## config.mk

```make
export PLATFORM = ihp-sg13g2
export DESIGN_NAME = t3d_abs_unwrap
export DESIGN_NICKNAME = d
export VERILOG_FILES = /design/src/rtl/t3d_abs_unwrap.sv
export SDC_FILE = /design/constraint.sdc
export NUM_CORES = 1
export LEC_CHECK = 0
export ABC_AREA = 1
export BUFFER_PORTS_ARGS = -buffer_cell sg13g2_buf_2
export CELL_PAD_IN_SITES_DETAIL_PLACEMENT = 2
export CELL_PAD_IN_SITES_GLOBAL_PLACEMENT = 2
export CORE_MARGIN = 22
export CORE_UTILIZATION = 38
export DETAILED_ROUTE_END_ITERATION = 10
export PLACE_DENSITY = 0.91
export SKIP_LAST_GASP = 1
export SYNTH_ARGS = -nofsm -noshare
export SYNTH_HDL_FRONTEND = slang
export SYNTH_SLANG_ARGS = --single-unit
```

## constraint.sdc

```tcl
create_clock -name clk -period 4.2 [get_ports clk]
set_input_delay 0.84 -clock clk [delete_from_list [all_inputs] [get_ports clk]]
set_output_delay 0.84 -clock clk [all_outputs]
set_load 0.1 [all_outputs]
```

## src/rtl/t3d_abs_unwrap.sv

```systemverilog
// t3d_abs_unwrap: unwraps 17-bit single-turn encoder samples into a signed
// 32-bit multi-turn position. Also produces windowed velocity, counts rejected
// samples and raises a fault on frame timeout or repeated implausible jumps.
module t3d_abs_unwrap #(
   parameter int ClkFrequency  = 32400000,
   parameter int Bits          = 17,
   parameter int MaxStep       = 8192,
   parameter int TimeoutCycles = ClkFrequency / 500,
   parameter int VelWindow     = ClkFrequency / 1000
) (
   input  logic        clk,
   input  logic        rst,
   input  logic [31:0] raw_pos,
   input  logic        raw_valid,
   input  logic        fault_clear,
   output logic [31:0] position,
   output logic [31:0] velocity,
   output logic        valid,
   output logic        fault,
   output logic [15:0] err_count
);

   localparam int TW = $clog2(TimeoutCycles + 1);
   localparam int VW = $clog2(VelWindow + 1);

   typedef enum logic [1:0] {
      ST_INIT,
      ST_TRACK,
      ST_FAULT
   } state_t;

   state_t            state_q,    state_d;
   logic [31:0]       position_q, position_d;
   logic [31:0]       velocity_q, velocity_d;
   logic [31:0]       snap_q,     snap_d;
   logic              valid_q,    valid_d;
   logic              fault_q,    fault_d;
   logic [15:0]       err_count_q, err_count_d;
   logic              seeded_q,   seeded_d;
   logic [Bits-1:0]   last_q,     last_d;
   logic [2:0]        rejcnt_q,   rejcnt_d;
   logic [TW-1:0]     timeout_q,  timeout_d;
   logic [VW-1:0]     win_q,      win_d;

   logic [Bits-1:0]   raw_s;
   logic [Bits-1:0]   diff;
   logic [31:0]       diff_ext;
   logic              step_ok;
   logic              win_end;
   logic              go_fault;

   // Only the single-turn field of raw_pos carries information.
   logic unused_raw_hi;
   assign unused_raw_hi = &{1'b0, raw_pos[31:Bits]};

   // Wrapped delta between the new sample and the last accepted one, read as signed.
   always_comb begin
      raw_s    = raw_pos[Bits-1:0];
      diff     = raw_s - last_q;
      diff_ext = {{(32 - Bits){diff[Bits-1]}}, diff};
      step_ok  = ($signed(diff_ext) <= MaxStep) && ($signed(diff_ext) >= -MaxStep);
      win_end  = (win_q == VW'(VelWindow - 1));
   end

   // Next-state and output logic for the INIT / TRACK / FAULT controller.
   always_comb begin
      // NOTE: every signal gets its hold value first, so no path through the
      // case below can leave one unassigned and infer a latch.
      state_d     = state_q;
      position_d  = position_q;
      velocity_d  = velocity_q;
      snap_d      = snap_q;
      valid_d     = valid_q;
      fault_d     = fault_q;
      err_count_d = err_count_q;
      seeded_d    = seeded_q;
      last_d      = last_q;
      rejcnt_d    = rejcnt_q;
      timeout_d   = timeout_q;
      win_d       = win_q;
      go_fault    = 1'b0;

      case (state_q)
         ST_INIT: begin
            if (raw_valid) begin
               // After a fault the position is kept; only the reference sample is refreshed.
               if (!seeded_q) begin
                  position_d = {{(32 - Bits){1'b0}}, raw_s};
                  seeded_d   = 1'b1;
               end
               last_d    = raw_s;
               snap_d    = position_d;
               win_d     = '0;
               timeout_d = TW'(TimeoutCycles);
               rejcnt_d  = '0;
               valid_d   = 1'b1;
               state_d   = ST_TRACK;
            end
         end

         ST_TRACK: begin
            // Velocity window uses the registered position; a sample landing on
            // the window edge is credited to the following window.
            if (win_end) begin
               velocity_d = position_q - snap_q;
               snap_d     = position_q;
               win_d      = '0;
            end else begin
               win_d = win_q + VW'(1);
            end

            if (raw_valid) begin
               if (step_ok) begin
                  position_d = position_q + diff_ext;
                  last_d     = raw_s;
                  rejcnt_d   = '0;
                  timeout_d  = TW'(TimeoutCycles);
               end else begin
                  if (err_count_q != 16'hFFFF) begin
                     err_count_d = err_count_q + 16'd1;
                  end
                  rejcnt_d = rejcnt_q + 3'd1;
                  if (rejcnt_q == 3'd3) begin
                     go_fault = 1'b1;
                  end
               end
            end else if (timeout_q <= TW'(1)) begin
               go_fault = 1'b1;
            end else begin
               timeout_d = timeout_q - TW'(1);
            end

            if (go_fault) begin
               state_d    = ST_FAULT;
               valid_d    = 1'b0;
               fault_d    = 1'b1;
               velocity_d = '0;
            end
         end

         ST_FAULT: begin
            // Samples are ignored here, including one coinciding with fault_clear.
            velocity_d = '0;
            if (fault_clear) begin
               fault_d = 1'b0;
               state_d = ST_INIT;
            end
         end

         default: begin
            state_d = ST_INIT;
         end
      endcase
   end

   // State register with synchronous reset that overrides all other inputs.
   always_ff @(posedge clk) begin
      // NOTE: sequential state uses non-blocking assignments so every flop
      // samples the pre-edge values regardless of statement order.
      if (rst) begin
         state_q     <= ST_INIT;
         position_q  <= '0;
         velocity_q  <= '0;
         snap_q      <= '0;
         valid_q     <= 1'b0;
         fault_q     <= 1'b0;
         err_count_q <= '0;
         seeded_q    <= 1'b0;
         last_q      <= '0;
         rejcnt_q    <= '0;
         timeout_q   <= TW'(TimeoutCycles);
         win_q       <= '0;
      end else begin
         state_q     <= state_d;
         position_q  <= position_d;
         velocity_q  <= velocity_d;
         snap_q      <= snap_d;
         valid_q     <= valid_d;
         fault_q     <= fault_d;
         err_count_q <= err_count_d;
         seeded_q    <= seeded_d;
         last_q      <= last_d;
         rejcnt_q    <= rejcnt_d;
         timeout_q   <= timeout_d;
         win_q       <= win_d;
      end
   end

   assign position  = position_q;
   assign velocity  = velocity_q;
   assign valid     = valid_q;
   assign fault     = fault_q;
   assign err_count = err_count_q;

endmodule

```

==> results by stage, run 1 <==
STA:
- The time the final worst path needs with I/O delays and setup is 3.887 ns.
- In the finished design, the share of the clock period the worst path needs comes to 0.9254.
- The count of final hold-check violations is 0.
- Across all hold checks on the routed design, the worst slack comes to 0.2994 ns.
- The setup TNS after final layout is 0 ns.
- For the final database, setup skew stands at 0.01663 ns.
- The max-fanout violation count is 1.
- The headroom to the max-slew limit is 0.8408.
- The number of slew-limit violations in the final report came to 0.
- Based on the critical path, the design can be clocked at up to 257.3 MHz.
- Setup violations remaining at the end of the flow were counted as 0.
- For the pin with the worst max-slew slack, the measured transition is 0.3992 ns.
- Setup slack closes at 0.3135 ns.

Power and ir drop:
- The sequential group share of total power is 0.437.
- Of the total power, the share spent switching nets is 0.3030.
- Of the total power, combinational logic draws 0.252.
- The net load switching power is 0.001678 W.
- In this run the power density over the cells is 232.0 mW/mm².
- IR analysis of the VDD net gives a maximum drop of 4.006 mV.
- In this run the static leakage power is 1849 nW.
- Of the total power, the clock network draws 0.311.
- The cell internal power dissipation is 0.003857 W.

Worst setup path:
- The worst setup path is launched from an input port.
- STA classifies the critical path endpoint as a flop.
- Of all nets on the critical path, the largest fanout is 4.
- Data on the critical path is required at its endpoint by 4.46 ns.
- The setup slack of the most critical reg-to-reg path is 0.57 ns.
- The largest stage delay on the critical path is 0.18 ns.
- The cell that appears most often on the critical path is nand2_2.
- By startpoint and endpoint, the worst setup path is classified as input port to flop.
- For the worst setup path, the data arrival time is 4.15 ns.
- Measured in cells, the most critical reg-to-reg path has a length of 36.
- The worst flop-to-flop path startpoint is position[1]$_SDFFE_PP0P_.
- The endpoint identified for the worst register-to-register timing path is velocity[31]$_SDFFE_PP0P_.
- Among all stages on the critical path, the largest delay is contributed by nor2_1.

Finish:
- The repair_antennas step left the layout with diodes totalling 0.
- The multi-input logic area is 0.01032 mm².
- The final-layout fill cell count is 3572.
- In the final layout, the share of cells above drive strength 1 is 0.1300.
- The commonest non-fill, non-tap cell in the layout is nand2_1.
- The final layout contains 1899 nets.
- The area growth from synthesis to layout is 17.75%.
- In the layout the commonest cells are nand2_1, a21oi_1, inv_1, dfrbpq_1, tiehi.
- The area used by sequential logic in the layout is 0.008230 mm².

CTS:
- The clock latency reported for the late side of the worst-skew pair is 0.38 ns.
- The buffer levels on the longest clock path is 3.
- The CTS tree is done.
- The clock transition at the register clock pins on the worst setup and hold paths after CTS is 0.03 ns.
- The H-tree was split into 5 levels.
- The sink count of the clock tree is 168.
- The clock root buffer master is buf_8.
- The number of clock buffers added by TritonCTS is 49.

Status:
- The checks that failed: fanout limit.
- The flow ran to the end, but the final reports show violations.

GRT:
- The first-pass GRT wire length is 84.82 mm.
- For this run, the total global-route usage over all layers was measured as 0.09371.
- The via count of the first global-routing pass was 11999.
- The initial antenna violation count came to 0.
- The leftover overflow at the end of global routing is 0.
- Entering global routing, the biggest net connects 17 pins.

Job:
- The max-cap violation count is 0.

Floorplan:
- The effective utilization at floorplan is 0.3871.
- The horizontal extent of the die is 275.0 µm.
- The flow inserted 0 tap cells.
- The total area inside the core boundary comes to 0.05236 mm².
- In this run the vertical extent of the chip is 275.0 µm.
- In this run the count of I/O pins placed on the die edge is 118.
- The row count is 60.
- The die covers 0.07560 mm².

Logic synthesis:
- The most used flip-flop cell after synthesis is dfrbpq_1.
- After synthesis, the netlist uses 34 different library cells.
- After synthesis the cells add up to 0.02027 mm².
- Averaged over all synthesized cells, the footprint is 13.12 µm².
- In the synthesized netlist, the number of instances is 1545.
- The Yosys warning count is 1.
- Counting flops and latches in the post-synthesis netlist gives 168.
- For this run, the register share of the synthesized area comes to 0.4060.

Placed design:
- In this run the tool buffered the top-level ports with 102 buffer cells.
- Routability-driven placement finished with a final weighted congestion of 0.5155.
- Timing analysis after detailed placement gives a worst setup slack of 0.06316 ns.
- The detailed-placement wirelength estimate is 40.50 mm.

Drt:
- The routed layout has 11108 vias.
- For this run, design rule violations remaining after detail routing come to 0.
- After detailed routing, the average wire length per cell comes to 29.04 µm.
- Before antenna repair, the detailed router went through 4 iterations.
- In this run the remaining antenna-violating nets after routing total 0.
- The first-iteration detailed-routing DRC count is 471.
- The total length of routed wires is 54.27 mm.
- The vias per cell is 5.943.

Min path:
- Along the worst hold path, the cell count comes to 2.
- For hold timing, the worst endpoint is win_q[3]$_SDFFE_PP0P_.
- The source of the worst hold timing path is win_q[3]$_SDFFE_PP0P_.
- The worst min-delay path category is flop to flop.
-- through the flow --
stage | utilization | power [W] | area [µm²] | cells
after global placement | 0.4251 | 0.003714 | 22260 | 1805
after global routing | 0.4558 | 0.005783 | 23870 | 1869
after floorplan | - | 0.003454 | 21480 | 1712
after detailed placement | 0.4251 | 0.003782 | 22260 | 1805
final | 0.4558 | 0.005537 | 23870 | 1869
after CTS | 0.4546 | 0.005540 | 23800 | 1862
-- worst max-delay path by stage --
| stage | endpoint | depth (start not counted) | startpoint | slack, ns |
|---|---|---|---|---|
| floorplan | position[30]$_SDFFE_PP0P_ | 36 | raw_pos[0] | 0.88 |
| global placement | velocity[7]$_SDFFE_PP0P_ | 31 | raw_pos[0] | 0.20 |
| detailed placement | position[31]$_SDFFE_PP0P_ | 35 | raw_pos[0] | 0.06 |
| CTS | position[31]$_SDFFE_PP0P_ | 33 | raw_pos[0] | 0.31 |
| global route | position[31]$_SDFFE_PP0P_ | 37 | raw_pos[0] | -0.02 |
| finish | position[31]$_SDFFE_PP0P_ | 39 | raw_pos[0] | 0.31 |
-- state kept, by name (all words and copies together), names as in the netlist --
| signal | flops |
|---|---|
| last_q | 17 |
| valid | 1 |
| rejcnt_q | 3 |
| state_q | 2 |
| timeout_q | 16 |
| velocity | 32 |
| err_count | 16 |
| seeded_q | 1 |
| snap_q | 32 |
| fault | 1 |
| win_q | 15 |
| position | 32 |
-- per-layer routing --
metal,global-route usage,vias up,routed length [µm]
Metal2,0.2386,5280,30170
Metal4,0.001078,0,897
Metal5,0,-,0
Metal3,0.1451,128,23210
Metal1,-,5700,-
-- critical path: cells and delay by family --
family | cells | cell delay [ns]
AO/OA/AOI/OAI | 2 | 0.17
buffers and inverters | 2 | 0.12
AND/OR/NAND/NOR | 35 | 2.96
-- power by group through the flow --
stage / Sequential (W) / Combinational (W) / Clock (W)
floorplan: 0.00264 / 0.000816 / 0
global placement: 0.00243 / 0.00128 / 0
detailed placement: 0.00244 / 0.00134 / 0
CTS: 0.00242 / 0.00138 / 0.00174
global route: 0.00244 / 0.00153 / 0.00182
finish: 0.00242 / 0.00139 / 0.00172
-- timing repair --
action	4_1_cts	5_1_grt
resized for setup	0	4
setup buffers	0	7
setup endpoints to repair	0	3
hold buffers	0	0
-- Yosys cell counts, types with 22 or more instances --
cell,count,share of area
a21oi_1,174,0.078
inv_1,165,0.044
dfrbpq_1,168,0.41
a22oi_1,30,0.016
buf_2,27,0.012
buf_1,57,0.020
nor2_1,154,0.055
nand2_1,226,0.081
nor2b_1,22,0.0098
o21ai_1,112,0.050
nand2_2,59,0.032
nor3_1,41,0.018
nand2b_1,27,0.012
a221oi_1,22,0.016
xnor2_1,69,0.049
nand3_1,105,0.047
-- kinds of logic (layout without fill, tap and decap cells) --
kind of cell / Yosys count / after routing / share of synthesized area
compound gates: 361 / 361 / 0.1747
flops: 168 / 168 / 0.4060
simple gates: 679 / 679 / 0.2808
buf+inv: 262 / 419 / 0.08513
other cells: 1 / 168 / 0.0003581
xor+xnor: 74 / 74 / 0.05299
-- area by class of cell --
class                      count  area share
clock inverter                 8    0.001824
multi-input combinational   1114      0.4323
inverter                     173     0.04052
clock buffer                  49     0.06302
timing repair buffer         189     0.06644
sequential                   168      0.3448
tie                          168     0.05108
No activity file was read; power rests on OpenSTA's default activity.
==> inputs of run 2 (changes only) <==
--- a/config.mk
+++ b/config.mk
@@ -8,4 +8,5 @@
 export ABC_AREA = 1
 export BUFFER_PORTS_ARGS = -buffer_cell sg13g2_buf_2
+export CAP_MARGIN = 20
 export CELL_PAD_IN_SITES_DETAIL_PLACEMENT = 2
 export CELL_PAD_IN_SITES_GLOBAL_PLACEMENT = 2
==> constraint.sdc (replaced) <==
create_clock -name clk -period 4.2 [get_ports clk]
set_input_delay 0.63 -clock clk [delete_from_list [all_inputs] [get_ports clk]]
set_output_delay 0.63 -clock clk [all_outputs]
set_load 0.1 [all_outputs]
==> results by stage, run 2 (synthesized netlist as in run 1, its figures left out) <==
Status:
- The run finished, with violations left.
- The final reports fail on fanout limit.

Worst setup path:
- The data required time at the worst endpoint is 4.46 ns (about the same).
- The worst-case reg-to-reg path depth is 34 (-5.6%).
- The type of element capturing the critical path is a flop.
- The cell type with the highest occurrence count on the critical path is nand2_1.
- The critical path start-end classification is input port to flop.
- The startpoint type of the worst setup path is an input port.
- The largest individual stage delay along the critical path comes from the cell buf_1.
- The largest stage delay on the critical path is 0.23 ns (+0.05 ns).
- The setup slack of the most critical reg-to-reg path was 0.45 ns (-0.12 ns).
- The critical-path maximum fanout is 8 (+4).
- The startpoint identified for the worst register-to-register timing path is position[1]$_SDFFE_PP0P_.
- The critical path arrival is 4.08 ns (-0.07 ns).
- The reg-to-reg critical path endpoint is velocity[30]$_SDFFE_PP0P_.

Floorplan:
- The row count is 60 (unchanged).
- The vertical die dimension came to 275.0 µm (unchanged).
- The horizontal extent of the die is 275.0 µm (unchanged).
- The placeable core region is 0.05236 mm² (unchanged).
- The area enclosed by the die boundary is 0.07560 mm² (unchanged).
- The effective utilization at floorplan is 0.3871 (unchanged).
- The I/O pin count was 118 (unchanged).
- The well tap count came to 0 (unchanged).

Power and ir drop:
- The cell internal power dissipation is 0.003848 W (-0.23%).
- The net load switching power is 0.001676 W (-0.15%).
- The clock share of power is 0.313 (+0.002).
- The leakage power total came to 1847 nW (about the same).
- The proportion of total power due to net switching is 0.3032 (about the same).
- The maximum resistive drop on vdd came to 7.183 mV (+79%).
- The power density normalized to cell area was 232.5 mW/mm² (+0.24%).
- The sequential group share of total power is 0.438 (about the same).
- The logic gate share of total power is 0.249 (-0.003).

Drt:
- The total vias in the final route is 11051 (-0.51%).
- The per-cell routed wire length is 29.31 µm (+0.93%).
- The vias per cell is 5.945 (about the same).
- The post-detailed-route DRC marker count came to 0 (unchanged).
- The first-iteration detailed-routing DRC count was 478 (+1.5%).
- The total length of routed wires is 54.48 mm (+0.39%).
- The remaining antenna violation count is 0 (unchanged).
- The number of iterations in the first detailed-routing pass came to 4 (unchanged).

CTS:
- The number of buffers inserted to repair setup after CTS is 0 (unchanged).
- The post-cts gate resize count is 0 (unchanged).
- The CTS tree is done.
- The post-cts hold buffer count is 0 (unchanged).
- The total clock buffers created by CTS is 49 (unchanged).
- The maximum level of the CTS H-tree is 5 (unchanged).
- Clock tree synthesis selected as its root buffer the cell buf_8.
- The clock latency reported for the late side of the worst-skew pair is 0.40 ns (+0.02 ns).
- The buffer levels on the longest clock path is 3 (unchanged).
- The sink count of the clock tree is 168 (unchanged).
- The clock transition at the register clock pins on the worst setup and hold paths after CTS came to 0.03 ns (about the same).

Finish:
- The area used by sequential logic in the layout came to 0.008230 mm² (unchanged).
- The multi-input logic area is 0.01031 mm² (-0.11%).
- The synthesis-to-finish area growth is 17.23%.
- The commonest non-fill, non-tap cell in the layout is nand2_1.
- The library cells used most frequently in the layout, excluding fill and tap cells, are nand2_1, a21oi_1, inv_1, dfrbpq_1, tiehi.
- The post-route standard cell area excluding fillers is 0.02376 mm² (-0.44%).
- The number of diodes is 0 (unchanged).
- The number of nets in the layout is 1889 (-0.53%).
- The ratio of cells with drive above 1 in the final layout is 0.1269 (-0.003066).
- The final-layout fill cell count is 3608 (+1.0%).

STA:
- Setup repair after global routing left no endpoint under its margin.
- The setup TNS after final layout came to 0 ns (unchanged).
- The max-fanout violation count is 1 (unchanged).
- The highest clock rate is 261.2 MHz (+1.5%).
- The count of final hold-check violations is 0 (unchanged).
- The number of slew-limit violations in the final report is 0 (unchanged).
- The total setup violations reported at the end of the flow is 0 (unchanged).
- The headroom to the max-slew limit came to 0.8644 (+0.02365).
- The time the final worst path needs with I/O delays and setup is 3.829 ns (-0.05773 ns).
- The slew of the pin with the lowest slew margin is 0.3399 ns (-0.05931 ns).
- The worst-case clock skew is 0.03057 ns (+0.01394 ns).
- The share of the cycle needed by the critical path after routing is 0.9116 (-0.01374).

Min path:
- The worst min-delay path category is flop to flop.
- The endpoint with the worst hold slack is velocity[3]$_SDFFE_PP0P_.
- The startpoint identified for the worst hold timing path is velocity[3]$_SDFFE_PP0P_.
- The worst hold path depth is 2 (unchanged).

Placed design:
- The routability-driven placement congestion ratio is 0.5168 (+0.25%).
- The area of placed instances was 0.02222 mm² (-0.19%).
- The quantity of I/O buffers inserted on ports is 102 (unchanged).
- The detailed-placement wirelength estimate was 40.47 mm (about the same).

GRT:
- The maximum number of pins on one net before global-route repair is 17 (unchanged).
- The via count of the first global-routing pass is 11970 (-0.24%).
- The initial antenna violation count is 0 (unchanged).
- The leftover overflow at the end of global routing is 0 (unchanged).
- The total routing usage reported by global routing came to 0.09411 (+0.0004005).
- The first-pass GRT wire length was 84.86 mm (about the same).

Job:
- The max-cap violation count was 0 (unchanged).
-- run 2: changes by cell type in the layout (fill, tap and decap cells not counted), sizes merged --
cell and delta:
buf -10
-- run 2: per-stage QoR --
| step | hold slack, ns | cells | worst slack, ns | util | power [W] |
|---|---|---|---|---|---|
| floorplan | 0.2675 | 1712 | 1.083 | - | 0.003454 |
| global placement | 0.2805 | 1802 | 0.2856 | 0.4243 | 0.003709 |
| detailed placement | 0.2892 | 1802 | 0.09503 | 0.4243 | 0.003773 |
| CTS | 0.3061 | 1859 | 0.4455 | 0.4538 | 0.005533 |
| global route | 0.3153 | 1859 | 0.007823 | 0.4538 | 0.005762 |
| finish | 0.3012 | 1859 | 0.3712 | 0.4538 | 0.005526 |
-- run 2: critical path, delay by kind of cell --
kind	cells	cell delay, ns
AOI/OAI and AO/OA	2	0.17
xor gates and xnor gates	1	0.22
buffers and inverters	6	0.96
and+or+nand+nor	24	2.09
-- run 2: power groups by stage --
stage	Sequential (W)	Clock (W)	Combinational [W]
after floorplan	0.00264	0	0.000816
after global placement	0.00243	0	0.00128
after detailed placement	0.00244	0	0.00134
after CTS	0.00242	0.00174	0.00137
after global routing	0.00244	0.00182	0.00151
final	0.00242	0.00173	0.00138
-- run 2: cell type report --
cell class	count	area share
multi-input cells	1114	0.4338
flip-flops and latches	168	0.3463
clock buffers	49	0.06330
repair buffers	179	0.06276
tie cells	168	0.05131
inverters	173	0.04070
clock inverters	8	0.001832
-- run 2: metal layers --
layer | GRT usage | vias to the layer above | wire length [µm]
Metal1 | - | 5673 | -
Metal2 | 0.2390 | 5240 | 30150
Metal3 | 0.1437 | 138 | 23200
Metal4 | 0.004426 | 0 | 1141
Metal5 | 0 | - | 0
-- run 2: how the worst max path moves through the flow --
stage,from,end,slack [ns],depth (start not counted)
after floorplan,position[0]$_SDFFE_PP0P_,velocity[30]$_SDFFE_PP0P_,1.08,34
after global placement,raw_pos[0],velocity[15]$_SDFFE_PP0P_,0.29,31
after detailed placement,raw_pos[0],velocity[15]$_SDFFE_PP0P_,0.1,31
after CTS,raw_pos[0],position[30]$_SDFFE_PP0P_,0.45,33
after global routing,raw_pos[0],position[30]$_SDFFE_PP0P_,0.008,33
final,raw_pos[0],position[30]$_SDFFE_PP0P_,0.37,33
==> inputs of run 3 (changes only) <==
Settings changed: CELL_PAD_IN_SITES_DETAIL_PLACEMENT 2 to 1, PLACE_DENSITY 0.91 to not set, PLACE_DENSITY_LB_ADDON set to 0.1.
==> results by stage, run 3 (synthesized netlist as in run 1, its figures left out) <==
Status:
- The flow ran to the end, but the final reports show violations.
- The final reports fail on fanout limit.

Placed design:
- The quantity of I/O buffers inserted on ports is 102 (unchanged).
- The detailed-placement wirelength estimate is 35.72 mm (-12%).
- The routability-driven placement congestion ratio is 0.5159 (-0.17%).
- The area of placed instances came to 0.02222 mm² (about the same).

Worst setup path:
- The critical path start-end classification is input port to flop.
- The most numerous cell type found on the critical path is nand2_2.
- The critical-path maximum fanout was 8 (unchanged).
- The reg-to-reg critical path endpoint is position[30]$_SDFFE_PP0P_.
- The worst-case reg-to-reg path depth came to 35 (+2.9%).
- The data required time at the worst endpoint was 4.45 ns (about the same).
- The setup slack of the most critical reg-to-reg path is 0.66 ns (+0.21 ns).
- The type of element capturing the critical path is a flop.
- The critical path arrival is 3.95 ns (-0.13 ns).
- The largest stage delay on the critical path is 0.22 ns (about the same).
- The startpoint type of the worst setup path is an input port.
- The worst register-to-register path begins at last_q[1]$_SDFFE_PP0P_.
- The largest individual stage delay along the critical path comes from the cell buf_1.

Finish:
- The post-route standard cell area excluding fillers came to 0.02377 mm² (about the same).
- The area used by sequential logic in the layout was 0.008230 mm² (unchanged).
- The commonest non-fill, non-tap cell in the layout is nand2_1.
- The multi-input logic area is 0.01031 mm² (unchanged).
- The final-layout fill cell count is 3886 (+7.7%).
- The number of diodes is 0 (unchanged).
- Leaving out fill and tap cells, the most frequent cells in the layout are nand2_1, a21oi_1, inv_1, dfrbpq_1, tiehi.
- The number of nets in the layout came to 1888 (-0.053%).
- The synthesis-to-finish area growth was 17.26% (about the same).
- The ratio of cells with drive above 1 in the final layout is 0.1265 (-0.0004699).

GRT:
- The initial antenna violation count was 0 (unchanged).
- The fraction of Metal2 tracks used by global routing came to 0.1817 (-0.05726).
- The maximum number of pins on one net before global-route repair came to 17 (unchanged).
- The total routing usage reported by global routing is 0.07839 (-0.01572).
- The highest-utilization routing layer at the global route stage is Metal2.
- The leftover overflow at the end of global routing is 0 (unchanged).
- The routing usage on Metal4 was 0 (-0.004426).
- The first-pass GRT wire length is 71.55 mm (-16%).
- The via count of the first global-routing pass is 11096 (-7.3%).
- The Metal3 capacity usage during global routing is 0.1362 (-0.007517).

Drt:
- The per-cell routed wire length is 24.25 µm (-17%).
- The first-iteration detailed-routing DRC count is 475 (-0.63%).
- The post-detailed-route DRC marker count is 0 (unchanged).
- The total length of routed wires is 45.05 mm (-17%).
- The number of iterations in the first detailed-routing pass is 4 (unchanged).
- The total vias in the final route is 10308 (-6.7%).
- The vias per cell is 5.548 (-6.7%).
- The remaining antenna violation count is 0 (unchanged).

CTS:
- The clock latency reported for the late side of the worst-skew pair is 0.37 ns (-0.03 ns).
- The post-cts hold buffer count is 0 (unchanged).
- The tree is rooted in a buf_8.
- The number of buffers inserted to repair setup after CTS is 0 (unchanged).
- TritonCTS built the clock tree.
- The sink count of the clock tree is 168 (unchanged).
- The buffer levels on the longest clock path is 3 (unchanged).
- The clock transition at the register clock pins on the worst setup and hold paths after CTS is 0.03 ns (about the same).
- The post-cts gate resize count was 0 (unchanged).
- The total clock buffers created by CTS is 49 (unchanged).
- The maximum level of the CTS H-tree came to 5 (unchanged).

Min path:
- The source of the worst hold timing path is timeout_q[15]$_SDFFE_PP1P_.
- The worst min-delay path category is flop to flop.
- For hold timing, the worst endpoint is timeout_q[15]$_SDFFE_PP1P_.
- The worst hold path depth is 2 (unchanged).

STA:
- The share of the cycle needed by the critical path after routing is 0.8807 (-0.03096).
- The highest clock rate came to 270.4 MHz (+3.5%).
- The slew of the pin with the lowest slew margin is 0.4871 ns (+0.1472 ns).
- The total setup violations reported at the end of the flow was 0 (unchanged).
- The time the final worst path needs with I/O delays and setup is 3.699 ns (-0.1300 ns).
- The worst-case clock skew is 0.008745 ns (-0.02182 ns).
- The number of slew-limit violations in the final report is 0 (unchanged).
- The count of final hold-check violations is 0 (unchanged).
- The headroom to the max-slew limit is 0.8057 (-0.05872).
- The max-fanout violation count is 1 (unchanged).
- The setup TNS after final layout is 0 ns (unchanged).
- Setup repair after global routing left no endpoint under its margin.

Floorplan:
- The I/O pin count was 118 (unchanged).
- The vertical die dimension is 275.0 µm (unchanged).
- The effective utilization at floorplan came to 0.3871 (unchanged).
- The row count is 60 (unchanged).
- The well tap count is 0 (unchanged).
- The horizontal extent of the die is 275.0 µm (unchanged).
- The area enclosed by the die boundary came to 0.07560 mm² (unchanged).
- The placeable core region is 0.05236 mm² (unchanged).

Job:
- The max-cap violation count came to 0 (unchanged).

Power and ir drop:
- The maximum resistive drop on vdd is 3.716 mV (-48%).
- The leakage power total is 1709 nW (-7.5%).
- The power density normalized to cell area is 229.0 mW/mm² (-1.5%).
==> run 3: cell types whose count changed in the layout (fill, tap and decap cells not counted) <==
cell   delta
buf_2     -2
buf_8     +1
==> run 3: critical path: cells and delay by family <==
| family | cells | cell delay [ns] |
|---|---|---|
| and+or+nand+nor | 28 | 2.17 |
| buffers and inverters | 6 | 0.81 |
| AOI/OAI and AO/OA | 2 | 0.17 |
| xor gates and xnor gates | 1 | 0.17 |
==> run 3: metrics by stage <==
step,worst slack [ns],total power [W],instances,hold slack [ns],util
2_1_floorplan,1.083,0.003454,1712,0.2675,-
3_3_place_gp,0.2379,0.003721,1801,0.2803,0.4244
3_5_place_dp,0.1585,0.003748,1801,0.2924,0.4244
4_1_cts,0.5280,0.005498,1858,0.3009,0.4539
5_1_grt,0.1310,0.005724,1858,0.3143,0.4539
6_report,0.5012,0.005443,1858,0.2952,0.4539
==> run 3: layer usage <==
| layer | part of all wire | wire length [µm] |
|---|---|---|
| Metal2 | 0.52 | 23360 |
| Metal3 | 0.47 | 21300 |
| Metal4 | 0.0085 | 385 |
| Metal5 | 0 | 0 |
==> run 3: worst max path at each step <==
stage,from,end,slack (ns),cells after the start
6_report,raw_pos[0],position[30]$_SDFFE_PP0P_,0.50,37
5_1_grt,raw_pos[0],position[30]$_SDFFE_PP0P_,0.13,38
2_1_floorplan,position[0]$_SDFFE_PP0P_,velocity[30]$_SDFFE_PP0P_,1.08,34
3_3_place_gp,raw_pos[0],position[30]$_SDFFE_PP0P_,0.24,37
4_1_cts,raw_pos[0],position[30]$_SDFFE_PP0P_,0.53,37
3_5_place_dp,raw_pos[0],position[30]$_SDFFE_PP0P_,0.16,37
==> run 3: cell type report <==
type	instances	area share
Clock buffer	49	0.06328
Clock inverter	8	0.001832
Inverter	173	0.04069
Multi-Input combinational cell	1114	0.4337
Sequential cell	168	0.3463
Tie cell	168	0.05130
Timing Repair Buffer	178	0.06298
==> run 3: report_power, final <==
| part | internal, W | total, W | switching [W] |
|---|---|---|---|
| logic | 0.000387 | 0.00131 | 0.000922 |
| clock network | 0.00114 | 0.00172 | 0.000582 |
| registers | 0.00232 | 0.00241 | 0.0000896 |
| total | 0.00385 | 0.00544 | 0.00159 |
